<file path="config.mk">
export PLATFORM = ihp-sg13g2
export DESIGN_NAME = sm_adder_table_writer_flat
export DESIGN_NICKNAME = d
export VERILOG_FILES = /design/src/rtl/sm_adder_table_writer_if.sv /design/src/rtl/sm_adder_table_writer.sv /design/src/flat_wrapper.sv
export SDC_FILE = /design/constraint.sdc
export NUM_CORES = 1
export LEC_CHECK = 0
export BUFFER_PORTS_ARGS = -buffer_cell sg13g2_buf_2
export CAP_MARGIN = 10
export CORE_ASPECT_RATIO = 0.9
export CORE_UTILIZATION = 35
export DETAILED_ROUTE_END_ITERATION = 8
export GPL_TIMING_DRIVEN = 1
export HOLD_SLACK_MARGIN = 0.08
export PLACE_DENSITY = 0.57
export SYNTH_ARGS = -nofsm -noshare
export SYNTH_HDL_FRONTEND = slang
export SYNTH_SLANG_ARGS = --single-unit
</file>
<file path="constraint.sdc">
create_clock -name clk -period 4.9 [get_ports clk]
set_input_delay 0.735 -clock clk [delete_from_list [all_inputs] [get_ports clk]]
set_output_delay 0.735 -clock clk [all_outputs]
set_load 0.05 [all_outputs]
</file>
<file path="src/rtl/sm_adder_table_writer_if.sv">
// Write-port bundle between the sign-magnitude table writer and the table RAM,
// plus the start/busy/done handshake toward bring-up control.
interface sm_adder_table_writer_if #(
  parameter int DATA_WIDTH = 8,
  parameter int ADDR_WIDTH = 16
) ();
  logic                  start;
  logic                  busy;
  logic                  done;
  logic                  wr_en;
  logic                  wr_ready;
  logic [ADDR_WIDTH-1:0] wr_addr;
  logic [DATA_WIDTH:0]   wr_data;

  modport master (
    input  start, wr_ready,
    output busy, done, wr_en, wr_addr, wr_data
  );

  modport slave (
    output start, wr_ready,
    input  busy, done, wr_en, wr_addr, wr_data
  );
endinterface

</file>
<file path="src/rtl/sm_adder_table_writer.sv">
// Walks every {a, b} address once and writes the sign-magnitude sum a+b to the
// lookup-table RAM, one beat per accepted cycle.
module sm_adder_table_writer #(
  parameter int DATA_WIDTH = 8,
  parameter int ADDR_WIDTH = 16
) (
  input  logic                   clk,
  input  logic                   reset,
  sm_adder_table_writer_if.master bus
);

  if (ADDR_WIDTH != 2 * DATA_WIDTH) begin : g_bad_width
    $error("sm_adder_table_writer: ADDR_WIDTH must equal 2*DATA_WIDTH");
  end

  localparam int MAG_W = DATA_WIDTH - 1;
  localparam logic [ADDR_WIDTH-1:0] ADDR_ONE = 1;

  typedef enum logic [1:0] {IDLE, WRITE, DONE} state_t;

  state_t                state;
  state_t                next_state;
  logic                  xfer;
  logic                  last_beat;
  logic [ADDR_WIDTH-1:0] addr_d;
  logic [DATA_WIDTH:0]   data_d;
  logic                  wr_en_d;
  logic                  busy_d;
  logic                  done_d;

  // Table entry for one address; a zero magnitude never carries a minus sign.
  function automatic logic [DATA_WIDTH:0] sm_sum(input logic [ADDR_WIDTH-1:0] addr);
    logic             sa;
    logic             sb;
    logic [MAG_W-1:0] ma;
    logic [MAG_W-1:0] mb;
    logic [DATA_WIDTH-1:0] mag;
    logic             sign;
    sa = addr[ADDR_WIDTH-1];
    ma = addr[ADDR_WIDTH-2 -: MAG_W];
    sb = addr[DATA_WIDTH-1];
    mb = addr[MAG_W-1:0];
    if (sa == sb) begin
      mag  = {1'b0, ma} + {1'b0, mb};
      sign = sa;
    end else if (ma > mb) begin
      mag  = {1'b0, ma - mb};
      sign = sa;
    end else begin
      mag  = {1'b0, mb - ma};
      sign = sb;
    end
    if (mag == '0) sign = 1'b0;
    return {sign, mag};
  endfunction

  // The registered wr_addr doubles as the build counter.
  assign xfer      = (state == WRITE) && bus.wr_ready;
  assign last_beat = (bus.wr_addr == '1);

  always_ff @(posedge clk or posedge reset) begin
    if (reset) begin
      state       <= IDLE;
      bus.wr_en   <= 1'b0;
      bus.busy    <= 1'b0;
      bus.done    <= 1'b0;
      bus.wr_addr <= '0;
      bus.wr_data <= '0;
    end else begin
      state       <= next_state;
      bus.wr_en   <= wr_en_d;
      bus.busy    <= busy_d;
      bus.done    <= done_d;
      bus.wr_addr <= addr_d;
      bus.wr_data <= data_d;
    end
  end

  always_comb begin
    next_state = state;
    case (state)
      IDLE:    if (bus.start) next_state = WRITE;
      WRITE:   if (xfer && last_beat) next_state = DONE;
      DONE:    next_state = IDLE;
      default: next_state = IDLE;
    endcase
  end

  always_comb begin
    addr_d = bus.wr_addr;
    if (state == IDLE && bus.start) begin
      addr_d = '0;
    end else if (xfer && !last_beat) begin
      addr_d = bus.wr_addr + ADDR_ONE;
    end
    data_d  = sm_sum(addr_d);
    wr_en_d = (next_state == WRITE);
    busy_d  = (next_state == WRITE);
    done_d  = (next_state == DONE);
  end

endmodule

</file>
<file path="src/flat_wrapper.sv">
// flat-port wrapper written by rule: the top's interface ports become plain ports
module sm_adder_table_writer_flat 
#(
  parameter int DATA_WIDTH = 8,
  parameter int ADDR_WIDTH = 16
)
  (clk, reset, bus_start, bus_wr_ready, bus_busy, bus_done, bus_wr_en, bus_wr_addr, bus_wr_data);
  sm_adder_table_writer_if #(.DATA_WIDTH(DATA_WIDTH), .ADDR_WIDTH(ADDR_WIDTH)) bus_i ();
  input  logic clk;
  input  logic reset;
  input wire logic [$bits(bus_i.start)-1:0] bus_start;
  input wire logic [$bits(bus_i.wr_ready)-1:0] bus_wr_ready;
  output wire logic [$bits(bus_i.busy)-1:0] bus_busy;
  output wire logic [$bits(bus_i.done)-1:0] bus_done;
  output wire logic [$bits(bus_i.wr_en)-1:0] bus_wr_en;
  output wire logic [$bits(bus_i.wr_addr)-1:0] bus_wr_addr;
  output wire logic [$bits(bus_i.wr_data)-1:0] bus_wr_data;
  assign bus_i.start = bus_start;
  assign bus_i.wr_ready = bus_wr_ready;
  assign bus_busy = bus_i.busy;
  assign bus_done = bus_i.done;
  assign bus_wr_en = bus_i.wr_en;
  assign bus_wr_addr = bus_i.wr_addr;
  assign bus_wr_data = bus_i.wr_data;
  sm_adder_table_writer #(.DATA_WIDTH(DATA_WIDTH), .ADDR_WIDTH(ADDR_WIDTH)) u_core (.clk(clk), .reset(reset), .bus(bus_i));
endmodule
</file>
; Yosys cells after proc, flatten, opt, wreduce, memory -nomap -nowiden
; Index checks and enable logic that the tools add are counted.
[word_totals]
register_bits = 29
latch_bits = 0
ramBits = 0
rom_bits = 0
out_inout_bits = 28
memories = 0
[classes]
add_sub_neg = 4
mul = 0
div_mod_pow = 0
n_lt_le_gt_ge = 1
eq_ne = 5
n_shift = 0
n_mux = 10
bitwise = 0
n_reduce_logical = 7
[ops]
columns = cell, n
row1 = $mux W16, 2
row2 = $add A16 B1 Y16 const B, 1
row3 = $eq A16 B16 Y1 const B, 1
row4 = $sub A7 B7 Y7, 2
row5 = $add A7 B7 Y8, 1
row6 = $logic_not A8 Y1, 1
row7 = $mux W8, 1
row8 = $gt A7 B7 Y1, 1
row9 = $mux W7, 1
row10 = $eq A2 B1 Y1 const B, 2
row11 = $logic_and A1 B1 Y1, 4
row12 = $mux W2, 2
row13 = $pmux W2 S2, 1
row14 = $mux W1, 3
row15 = $eq A2 B2 Y1 const B, 1
row16 = $logic_not A2 Y1, 1
row17 = $eq A1 B1 Y1, 1
row18 = $logic_not A1 Y1, 1

; Depth between registers and ports, before layout
; Gate-level depths: netlist of the first run.
[logic_depth]
word_depth = 10
depth_mapped = 17

; Least setup slack after synthesis of the first run
; No wires, ideal clock.
[synth_path]
kind = in2reg
from = input port bus_wr_ready
to = register, netlist name u_core.bus.wr_data[8]
setup_time_ns = 0.124
t_arrival_ns = 2.651
slack_ns = 2.125
path_stages = 17
path_buffers = 2
cell_sequence = nand3b_1 > or2_1 > buf_4 > or4_1 > xnor2_1 > nand2_1 > inv_2 > xnor2_1 > nor4_1 > a22oi_1 > a21o_2 > buf_8 > a21o_1 > a22oi_1 > xnor2_1 > and4_1 > a22oi_1
[synth_between]
elab_chain_len = 9
word_cells_on_any_way = 15
cone_classes = add/sub: 3 / order compare: 1 / eq/ne: 1 / mux: 7 / reduce/logical: 3
[synth_rtl]
columns = element, line
row1 = start: declaration, flat_wrapper.sv:12  ; input wire logic [$bits(bus_i.wr_ready)-1:0] bus_wr_ready;
row2 = $logic_and A1 B1 Y1 *, sm_adder_table_writer.sv:58  ; assign xfer = (state == WRITE) && bus.wr_ready;
row3 = $logic_and A1 B1 Y1 *, sm_adder_table_writer.sv:93  ; end else if (xfer && !last_beat) begin
row4 = $mux W16 *, sm_adder_table_writer.sv:93
row5 = $mux W16 *, sm_adder_table_writer.sv:91  ; if (state == IDLE && bus.start) begin
row6 = named net u_core.addr_d[10], sm_adder_table_writer.sv:25  ; logic [ADDR_WIDTH-1:0] addr_d;
row7 = $sub A7 B7 Y7 (tied with other cells), sm_adder_table_writer.sv:50  ; mag = {1'b0, mb - ma};
row8 = $mux W7, sm_adder_table_writer.sv:46  ; end else if (ma > mb) begin
row9 = $mux W8, sm_adder_table_writer.sv:43  ; if (sa == sb) begin
row10 = $logic_not A8 Y1, sm_adder_table_writer.sv:53  ; if (mag == '0) sign = 1'b0;
row11 = $mux W1 *, sm_adder_table_writer.sv:53
row12 = named net u_core.data_d[8], sm_adder_table_writer.sv:26  ; logic [DATA_WIDTH:0] data_d;
; Mark *: on every way through the listed nets, which the timed path passes. The rest lies on a longest branch.

; Worst setup path in the final report of the first run
[layout_path]
from = input port bus_wr_ready
to = register, netlist name u_core.bus.wr_data[8]
[layout_between]
elab_chain_len = 9
word_cells_on_any_way = 15
cone_classes = add/sub: 3 / order compare: 1 / eq/ne: 1 / mux: 7 / reduce/logical: 3
[layout_rtl]
columns = element, line
row1 = $logic_and A1 B1 Y1 *, sm_adder_table_writer.sv:58
row2 = $logic_and A1 B1 Y1 *, sm_adder_table_writer.sv:93
row3 = $mux W16 *, sm_adder_table_writer.sv:93
row4 = $mux W16 *, sm_adder_table_writer.sv:91
row5 = named net u_core.addr_d[10], sm_adder_table_writer.sv:25
row6 = $sub A7 B7 Y7 (tied with other cells), sm_adder_table_writer.sv:50
row7 = $mux W7, sm_adder_table_writer.sv:46
row8 = $mux W8, sm_adder_table_writer.sv:43
row9 = $logic_not A8 Y1, sm_adder_table_writer.sv:53
row10 = $mux W1 *, sm_adder_table_writer.sv:53
row11 = named net u_core.data_d[8], sm_adder_table_writer.sv:26
; Marks and branches as above.

==> metrics.cfg, run 1 <==
[synth]
yosys-mux-area-fraction=0.0239
ys_top_cells_by_area=dfrbpq_1, nor2_1, nand2_1
ys_seq_area_frac=0.342
synth_top_area_share=0.342
synth-compound-area-share=0.175
avgSynthCellArea_um2=13.6
synthesis.area_um2=3870
synth_fp_nets=289
yosys_warnings=1
ys_seq_elements=27
synthCells=285
yosys.area.top_type=dfrbpq_1
synth_xor_area_frac=0.0713
ys_types=34
synth_comb_area_leader=simple AND/OR/NAND/NOR gates
synthSimpleGateAreaFrac=0.334

[clock_network]
cts_tree=built
cts_hold_buf=0
root_buffer=buf_4
clock_path_buffers=2
cts_resized=0
cts_setup_buffers=0
clk_pin_slew_ns=0.06
cts-buffers-inserted=5
clk_latency_ns=0.20
cts-htree-levels=2
clock-sinks=27

[die]
dieArea_um2=19600
start_util=0.356
die_w_um=146
fp.coreArea_um2=10900
nWellTaps=0
row_count=26
io_pins=32
die_h_um=135

[power_and_ir_drop]
ir_drop_mv=1.84
cellPowerDensity_nw_per_um2=215
totalPowerFinal_w=0.000904
p_leak_nw=424

[run_status]
status=completed

[cells_and_area]
final_cells=323
drive_gt1_frac=0.139
antennaDiodeCount=0
area.growth.synth_to_final_pct=8.49
fin_util=0.387
design_area_um2=4190
final_nets=328

[sta]
drv_fanout=0
slew_violations=0
finalHoldViolations=0
setup_violations=0
final.setup.tns_ns=0
fin_crit_ns=3.10
max_freq_mhz=323
final.period_utilization=0.633
rsz0062_at_grt=false
relSlewSlack=0.860
worst_slew_pin_slew_ns=0.352
fin_skew_ns=0.00983

[global_route]
metal3_usage=0.100
grt_first_pass_wirelength_mm=13.8
use_metal4=0.00244
grt_busiest_layer=Metal2
overflow=0
grt_usage=0.0620
grt_max_degree=9
grt_use_metal2=0.153
first_global_vias=2233
antenna_found_initial=0

[route]
num_vias=2175
wl_per_cell_um=27.2
via_per_inst=6.73
detail-route-antenna-nets=0
drc=0
drt_pass1_iterations=5
drt_iter0_markers=152
drt-total-wl_mm=8.77

[place]
place_inst=317
io_buffer_count=31
gp_congestion=0.485
post-dp-hpwl_mm=7.14
place_area_um2=4120

[worst_setup_path]
crit_path_end_kind=flop
path_class=input port to flop
worstPathMaxFanout=8
arrival_ns=3.18
required_ns=4.98
start_kind=input port

[worst_hold_path]
holdCritPathClass=flop to flop

[run]
maxCapViolations=0

==> layout make-up <==
type	instances	area [um^2]
Clock inverter	1	5.44
Timing Repair Buffer	42	361
Multi-Input combinational cell	231	2340
Clock buffer	5	72.6
Inverter	17	94.3
Fill cell	744	6660
Sequential cell	27	1320
==> cells by family after synthesis <==
logic type      Yosys count
compound gates           63
xor+xnor                 19
buf+inv                  27
flops                    27
mux                       5
simple gates            144
==> metal layers <==
layer	part of all wire	wire (um)
Metal2	0.48	4220
Metal3	0.46	4070
Metal4	0.054	476
Metal5	0	0
==> cell usage after synthesis <==
cell type and count:
mux2_1 4, and2_1 12, xnor2_1 14, nor3_1 7, o21ai_1 13, dfrbpq_1 27, nor2_1 34, inv_1 16
buf_1 6, or4_1 1, a21o_2 1, buf_4 3, nor4_1 5, and4_1 5, nand2b_1 9, a21o_1 6
a21oi_1 19, nand2_2 2, nand2_1 32, nor3_2 2, nand3b_1 2, a221oi_1 10, or2_1 5, inv_2 1
a22oi_1 14, xor2_1 5, nand4_1 7, and3_1 3, nor4_2 1, nand3_1 11, mux2_2 1, nor2b_1 5
buf_8 1, or2_2 1
==> per-stage QoR <==
step,setup slack (ns),hold slack [ns]
floorplan,2.13,0.471
global placement,1.65,0.401
global route,1.60,0.466
detailed placement,1.67,0.409
CTS,1.88,0.425
finish,1.80,0.431
==> worst paths after layout <==
check | startpoint | to | slack, ns | cells after the start
worst max-delay path | bus_wr_ready | u_core.bus.wr_data[8] | 1.80 | 17
worst min-delay path | u_core.bus.wr_addr[3] | u_core.bus.wr_addr[3] | 0.43 | 2
worst max register to register | u_core.bus.wr_addr[0] | u_core.bus.wr_data[8] | 1.99 | 16
worst min register to register | u_core.bus.wr_addr[3] | u_core.bus.wr_addr[3] | 0.43 | 2
max in group asynchronous | reset | u_core.bus.wr_addr[11] | 3.46 | 4
min in group asynchronous | reset | u_core.bus.wr_data[7] | 0.90 | 2
==> critical path, cell delays in order <==
cell and delay [ns]:
buf_2 0.06, nand3b_1 0.15, or2_1 0.17, buf_1 0.15, or4_1 0.23, xnor2_1 0.15, nand2_1 0.17, inv_2 0.07
nor2_1 0.05, a221oi_1 0.19, or2_2 0.19, nand4_1 0.19, a22oi_1 0.18, a21oi_1 0.11, xor2_1 0.13, and4_1 0.18
a22oi_1 0.06
==> power breakdown <==
| group | internal [W] | switching [W] |
|---|---|---|
| clock network | 0.0000385 | 0.0000492 |
| registers | 0.000368 | 0.0000270 |
| logic | 0.000141 | 0.000280 |
| total | 0.000547 | 0.000356 |
==> sequential cells by signal, summed over array words and instances, names as in the netlist <==
register and count:
u_core.bus.wr_data 9, u_core.bus.wr_addr 16, u_core.state 1, u_core.bus.done 1
==> layout by cell type (no fill, tap or decap), types with 3 or more instances in the layout <==
master and instances:
buf_2 31, o21ai_1 13, xnor2_1 14, a21o_1 6, buf_1 11, a221oi_1 10, and3_1 3, nand2_1 32
nor3_1 7, inv_1 17, nand3_1 11, dfrbpq_1 27, nor4_1 5, and2_1 12, nand2b_1 9, and4_1 5
nor2b_1 5, nor2_1 34, mux2_1 4, buf_4 5, a22oi_1 14, or2_1 5, xor2_1 5, nand4_1 7
a21oi_1 19
(Power assumes the default switching activity.)
==> run 2, diff against run 1 <==
PLACE_DENSITY = 0.59   (was 0.57)
clock period = 2.49 ns   (was 4.9 ns; I/O delays follow)
==> run 2 against run 1 <==
  * Setup slack got worse by 1.7 ns
  * Critical path depth fell by 2
  * Core utilization up 6.9 points
  * Register-to-register slack lost 1.9 ns
  * Clock skew fell by 0.0016 ns
  * Critical path type is now flop to flop
==> metrics.cfg, run 2 (synthesized netlist as in run 1, its figures left out) <==
[run_status]
status=completed

[power_and_ir_drop]
cellPowerDensity_nw_per_um2=399
totalPowerFinal_w=0.00197
ir_drop_mv=5.25
p_leak_nw=382

[worst_setup_path]
worstPathMaxFanout=6
worstPathCellList=nand4_1 > or2_2 > nor4_1 > mux2_1 > buf_4 > nor2_1 > a21o_1 > or2_2 > nand4_1 > buf_2 > a221oi_1 > o21ai_1 > o21ai_1 > and3_1 > a22oi_1
cp_top_family=simple AND/OR/NAND/NOR gates
cp_num_cells=15
r2r_cells=15
critPathMaxStageDelay_ns=0.26
slowest_stage=nor4_1
cp-startpoint=u_core.bus.wr_addr[1]
arrival_ns=2.46
crit_path_end_kind=flop
path_class=flop to flop
rrSetupSlack_ns=0.12
crit_end=u_core.bus.wr_data[8]
required_ns=2.58
start_kind=flop
r2r-end=u_core.bus.wr_data[8]
reg2reg_from=u_core.bus.wr_addr[1]
critPathBufInv=2

[die]
nWellTaps=0
row_count=26
fp.coreArea_um2=10900
io_pins=32
dieArea_um2=19600
die_w_um=146
die_h_um=135
start_util=0.356

[sta]
worst_slew_pin_slew_ns=0.332
slew_violations=0
drv_fanout=0
fin_crit_ns=2.37
fin_skew_ns=0.00822
relSlewSlack=0.868
final.period_utilization=0.953
fin_hold_ws_ns=0.402
max_freq_mhz=421
setup_violations=0
setup_slack_ns=0.116
rsz0062_at_grt=true
finalHoldViolations=0

[clock_network]
cts_tree=built
clock_path_buffers=2
cts-buffers-inserted=5
clk_latency_ns=0.20
clock-sinks=27
cts-htree-levels=2
root_buffer=buf_4
clk_pin_slew_ns=0.06

[cells_and_area]
layout_top_registers=u_core.bus.wr_addr: 16 flops, u_core.bus.wr_data: 9 flops
multi_input_area_um2=2400
antennaDiodeCount=0
fin_util=0.456
drive_gt1_frac=0.175
seq_area_um2=1340
largest_reg_flops=16
mostFrequentLayoutCell=buf_1
fillers=716
area.growth.synth_to_final_pct=27.9
layout_common_cells=buf_1, buf_2, nor2_1
design_area_um2=4940
largest-register=u_core.bus.wr_addr
final_nets=415

[place]
post-dp-hpwl_mm=7.92
io_buffer_count=31
gp_congestion=0.522
place_area_um2=4660
place_ws_ns=-0.0740

[route]
drt-total-wl_mm=9.72
wl_per_cell_um=23.6
drt_iter0_markers=133
num_vias=2493
drt_pass1_iterations=4
via_per_inst=6.05
drc=0
detail-route-antenna-nets=0

[global_route]
grt_usage=0.0680
grt_use_metal2=0.170
use_metal4=0
metal3_usage=0.111
first_global_vias=2461
antenna_found_initial=0
grt_busiest_layer=Metal2
overflow=0
grt_max_degree=9
grt_first_pass_wirelength_mm=15.3

[run]
maxCapViolations=0

[worst_hold_path]
hold_start=u_core.bus.wr_addr[15]
holdCritPathClass=flop to flop

## run 2: cell types whose count changed in the layout (fill, tap and decap cells not counted), sizes merged
| cell | before | now |
|---|---|---|
| buf | 47 | 136 |
## run 2: final cells by class
| cell class | count | area share |
|---|---|---|
| Sequential cell | 27 | 0.270 |
| Clock inverter | 1 | 0.00110 |
| Inverter | 17 | 0.0191 |
| Clock buffer | 7 | 0.0176 |
| Timing Repair Buffer | 129 | 0.207 |
| Multi-Input combinational cell | 231 | 0.486 |
## run 2: per-stage QoR
step / TNS [ns] / std cells
global placement: -0.111 / 389
finish: 0 / 412
detailed placement: -0.0797 / 389
global route: -0.114 / 412
CTS: 0 / 397
floorplan: 0 / 285
## run 2: worst register-to-register path, stage by stage (launching register included)
cell and delay [ns]:
dfrbpq_2 0.21, nand4_1 0.15, or2_2 0.21, nor4_1 0.27, mux2_1 0.24, buf_4 0.09, nor2_1 0.09, a21o_1 0.11
or2_2 0.10, nand4_1 0.09, buf_2 0.11, a221oi_1 0.16, o21ai_1 0.11, o21ai_1 0.13, and3_1 0.13, a22oi_1 0.06
## run 2: timing repair
item,CTS,global route
resized for setup,0,18
endpoints found under the setup margin,0,6
setup buffers,0,15
hold buffers,0,0
## run 2: power by group
part | switching (W) | internal [W] | total, W
Clock | 0.000101 | 0.0000847 | 0.000186
Combinational | 0.000618 | 0.000391 | 0.00101
Sequential | 0.0000468 | 0.000731 | 0.000778
Total | 0.000766 | 0.00121 | 0.00197
## run 2: worst min path at each step
stage                             end  slack (ns)  depth (start not counted)
6_report       u_core.bus.wr_addr[15]        0.40                          2
5_1_grt        u_core.bus.wr_addr[15]        0.44                          2
4_1_cts        u_core.bus.wr_addr[15]        0.41                          2
3_5_place_dp   u_core.bus.wr_addr[15]        0.39                          2
3_3_place_gp   u_core.bus.wr_addr[15]        0.39                          2
2_1_floorplan   u_core.bus.wr_addr[0]        0.42                          2
## run 2: layer usage
layer,vias up,routed length (um)
Metal5,-,0
Metal4,0,388
Metal3,67,4430
Metal2,1145,4910
Metal1,1281,-
==> run 3, diff against run 2 <==
BUFFER_PORTS_ARGS = not set   (was -buffer_cell sg13g2_buf_2)
DONT_BUFFER_PORTS = 1   (was not set)
PLACE_DENSITY = 0.48   (was 0.59)
==> run 3 against run 2 <==
  * Global-route usage up 0.32 points
  * Maximum frequency down 4.5%
  * Register-to-register slack worse by 0.11 ns
  * Non-clock buffer count shrank 12
  * Clock-buffer cell count unchanged
  * Via count down 2.2%
  * Clock power about the same
  * Routed wire length up 4.7%
  * Sequential power increased by 10%
  * Critical path type unchanged
==> metrics.cfg, run 3 (synthesized netlist as in run 1, its figures left out) <==
[sta]
slew_violations=0
finalHoldViolations=0
setup_violations=0
fin_crit_ns=2.49
rsz0062_at_grt=true
final.period_utilization=0.998
fin_hold_ws_ns=0.333
relSlewSlack=0.814
setup_slack_ns=0.00500
fin_skew_ns=0.00611
max_freq_mhz=402
drv_fanout=0
worst_slew_pin_slew_ns=0.466

[place]
io_buffer_count=0
gp_congestion=0.473
post-dp-hpwl_mm=8.40
place_ws_ns=-0.0623
place_area_um2=4490

[die]
io_pins=32
nWellTaps=0
fp.coreArea_um2=10900
start_util=0.356
dieArea_um2=19600
die_h_um=135
row_count=26
die_w_um=146

[global_route]
antenna_found_initial=0
overflow=0
first_global_vias=2497
grt_max_degree=9
grt_usage=0.0712
grt_first_pass_wirelength_mm=15.9

[power_and_ir_drop]
ir_drop_mv=5.02
cellPowerDensity_nw_per_um2=405
p_leak_nw=385

[run_status]
status=completed

[clock_network]
root_buffer=buf_4
clock-sinks=27
cts-htree-levels=2
cts-buffers-inserted=5
clk_latency_ns=0.20
cts_tree=built
clk_pin_slew_ns=0.06
clock_path_buffers=2

[cells_and_area]
largest_reg_flops=16
layout_common_cells=buf_1, nor2_1, nand2_1
mostFrequentLayoutCell=buf_1
largest-register=u_core.bus.wr_addr
drive_gt1_frac=0.0900
antennaDiodeCount=0
design_area_um2=4790
layout_top_registers=u_core.bus.wr_addr: 16 flops, u_core.bus.wr_data: 9 flops
fillers=741
final_nets=403
area.growth.synth_to_final_pct=23.9
fin_util=0.441

[route]
num_vias=2439
drt-total-wl_mm=10.2
drc=0
wl_per_cell_um=25.4
detail-route-antenna-nets=0
via_per_inst=6.10
drt_iter0_markers=124
drt_pass1_iterations=4

[worst_setup_path]
path_class=flop to flop
worstPathMaxFanout=5
arrival_ns=2.57
required_ns=2.58
critPathBufInv=3
slowest_stage=or4_1
start_kind=flop
worstPathCellList=nand4_1 > or2_1 > or4_1 > xnor2_1 > nand2_2 > buf_2 > a221oi_1 > or2_2 > nand4_1 > buf_1 > a22oi_1 > buf_1 > nor2_2 > o21ai_1 > and3_1 > a22oi_1
cp_top_family=simple AND/OR/NAND/NOR gates
crit_path_end_kind=flop
critPathMaxStageDelay_ns=0.26

[run]
maxCapViolations=0

[worst_hold_path]
holdCritPathClass=input port to flop

-- run 3: cell types whose count changed in the layout (fill, tap and decap cells not counted), sizes merged --
| cell | previous run | this run |
|---|---|---|
| buf | 136 | 124 |
-- run 3: path summary, 6_finish.rpt --
path | from | to | slack (ns) | depth (start not counted)
setup / recovery | u_core.bus.wr_addr[3] | u_core.bus.wr_data[8] | 0.005 | 16
hold / removal | bus_wr_ready | u_core.state[0] | 0.33 | 2
setup reg to reg | u_core.bus.wr_addr[3] | u_core.bus.wr_data[8] | 0.005 | 16
hold reg to reg | u_core.bus.wr_addr[5] | u_core.bus.wr_addr[5] | 0.50 | 3
max in group asynchronous | reset | u_core.bus.wr_addr[11] | 1.63 | 3
min in group asynchronous | reset | u_core.bus.wr_data[1] | 0.56 | 2
-- run 3: power breakdown --
group / internal (W) / switching (W)
sequential: 0.000729 / 0.000129
combinational: 0.000358 / 0.000537
clock: 0.0000847 / 0.000101
total: 0.00117 / 0.000767
-- run 3: per-layer routing --
layer   share of wire  wire length, um  track usage  vias to the layer above
Metal1              -                -            -                     1257
Metal5              0                0            0                        -
Metal3           0.49             5000        0.124                       29
Metal4          0.016              165            0                        0
Metal2           0.49             5020        0.166                     1153
-- run 3: metrics by stage --
stage / setup TNS [ns] / total power, W / cells
4_1_cts: 0 / 0.00191 / 385
5_1_grt: -0.233 / 0.00206 / 400
3_5_place_dp: -0.0623 / 0.00171 / 375
3_3_place_gp: -0.152 / 0.00172 / 375
2_1_floorplan: 0 / 0.00140 / 285
6_report: 0 / 0.00194 / 400
-- run 3: repair_timing --
action                                  in CTS  in global routing
endpoints found under the setup margin       1                  8
hold buffers                                 0                  0
pin swaps                                    1                 27
resized for setup                            2                 14
setup buffers                                2                 15
hold endpoints to repair                     0                  0
-- run 3: layout make-up --
type / count / area, um^2 / area share
Timing Repair Buffer: 117 / 869 / 0.181
Sequential cell: 27 / 1330 / 0.278
Clock inverter: 1 / 5.44 / 0.00114
Multi-Input combinational cell: 231 / 2400 / 0.502
Clock buffer: 7 / 87.1 / 0.0182
Inverter: 17 / 94.3 / 0.0197
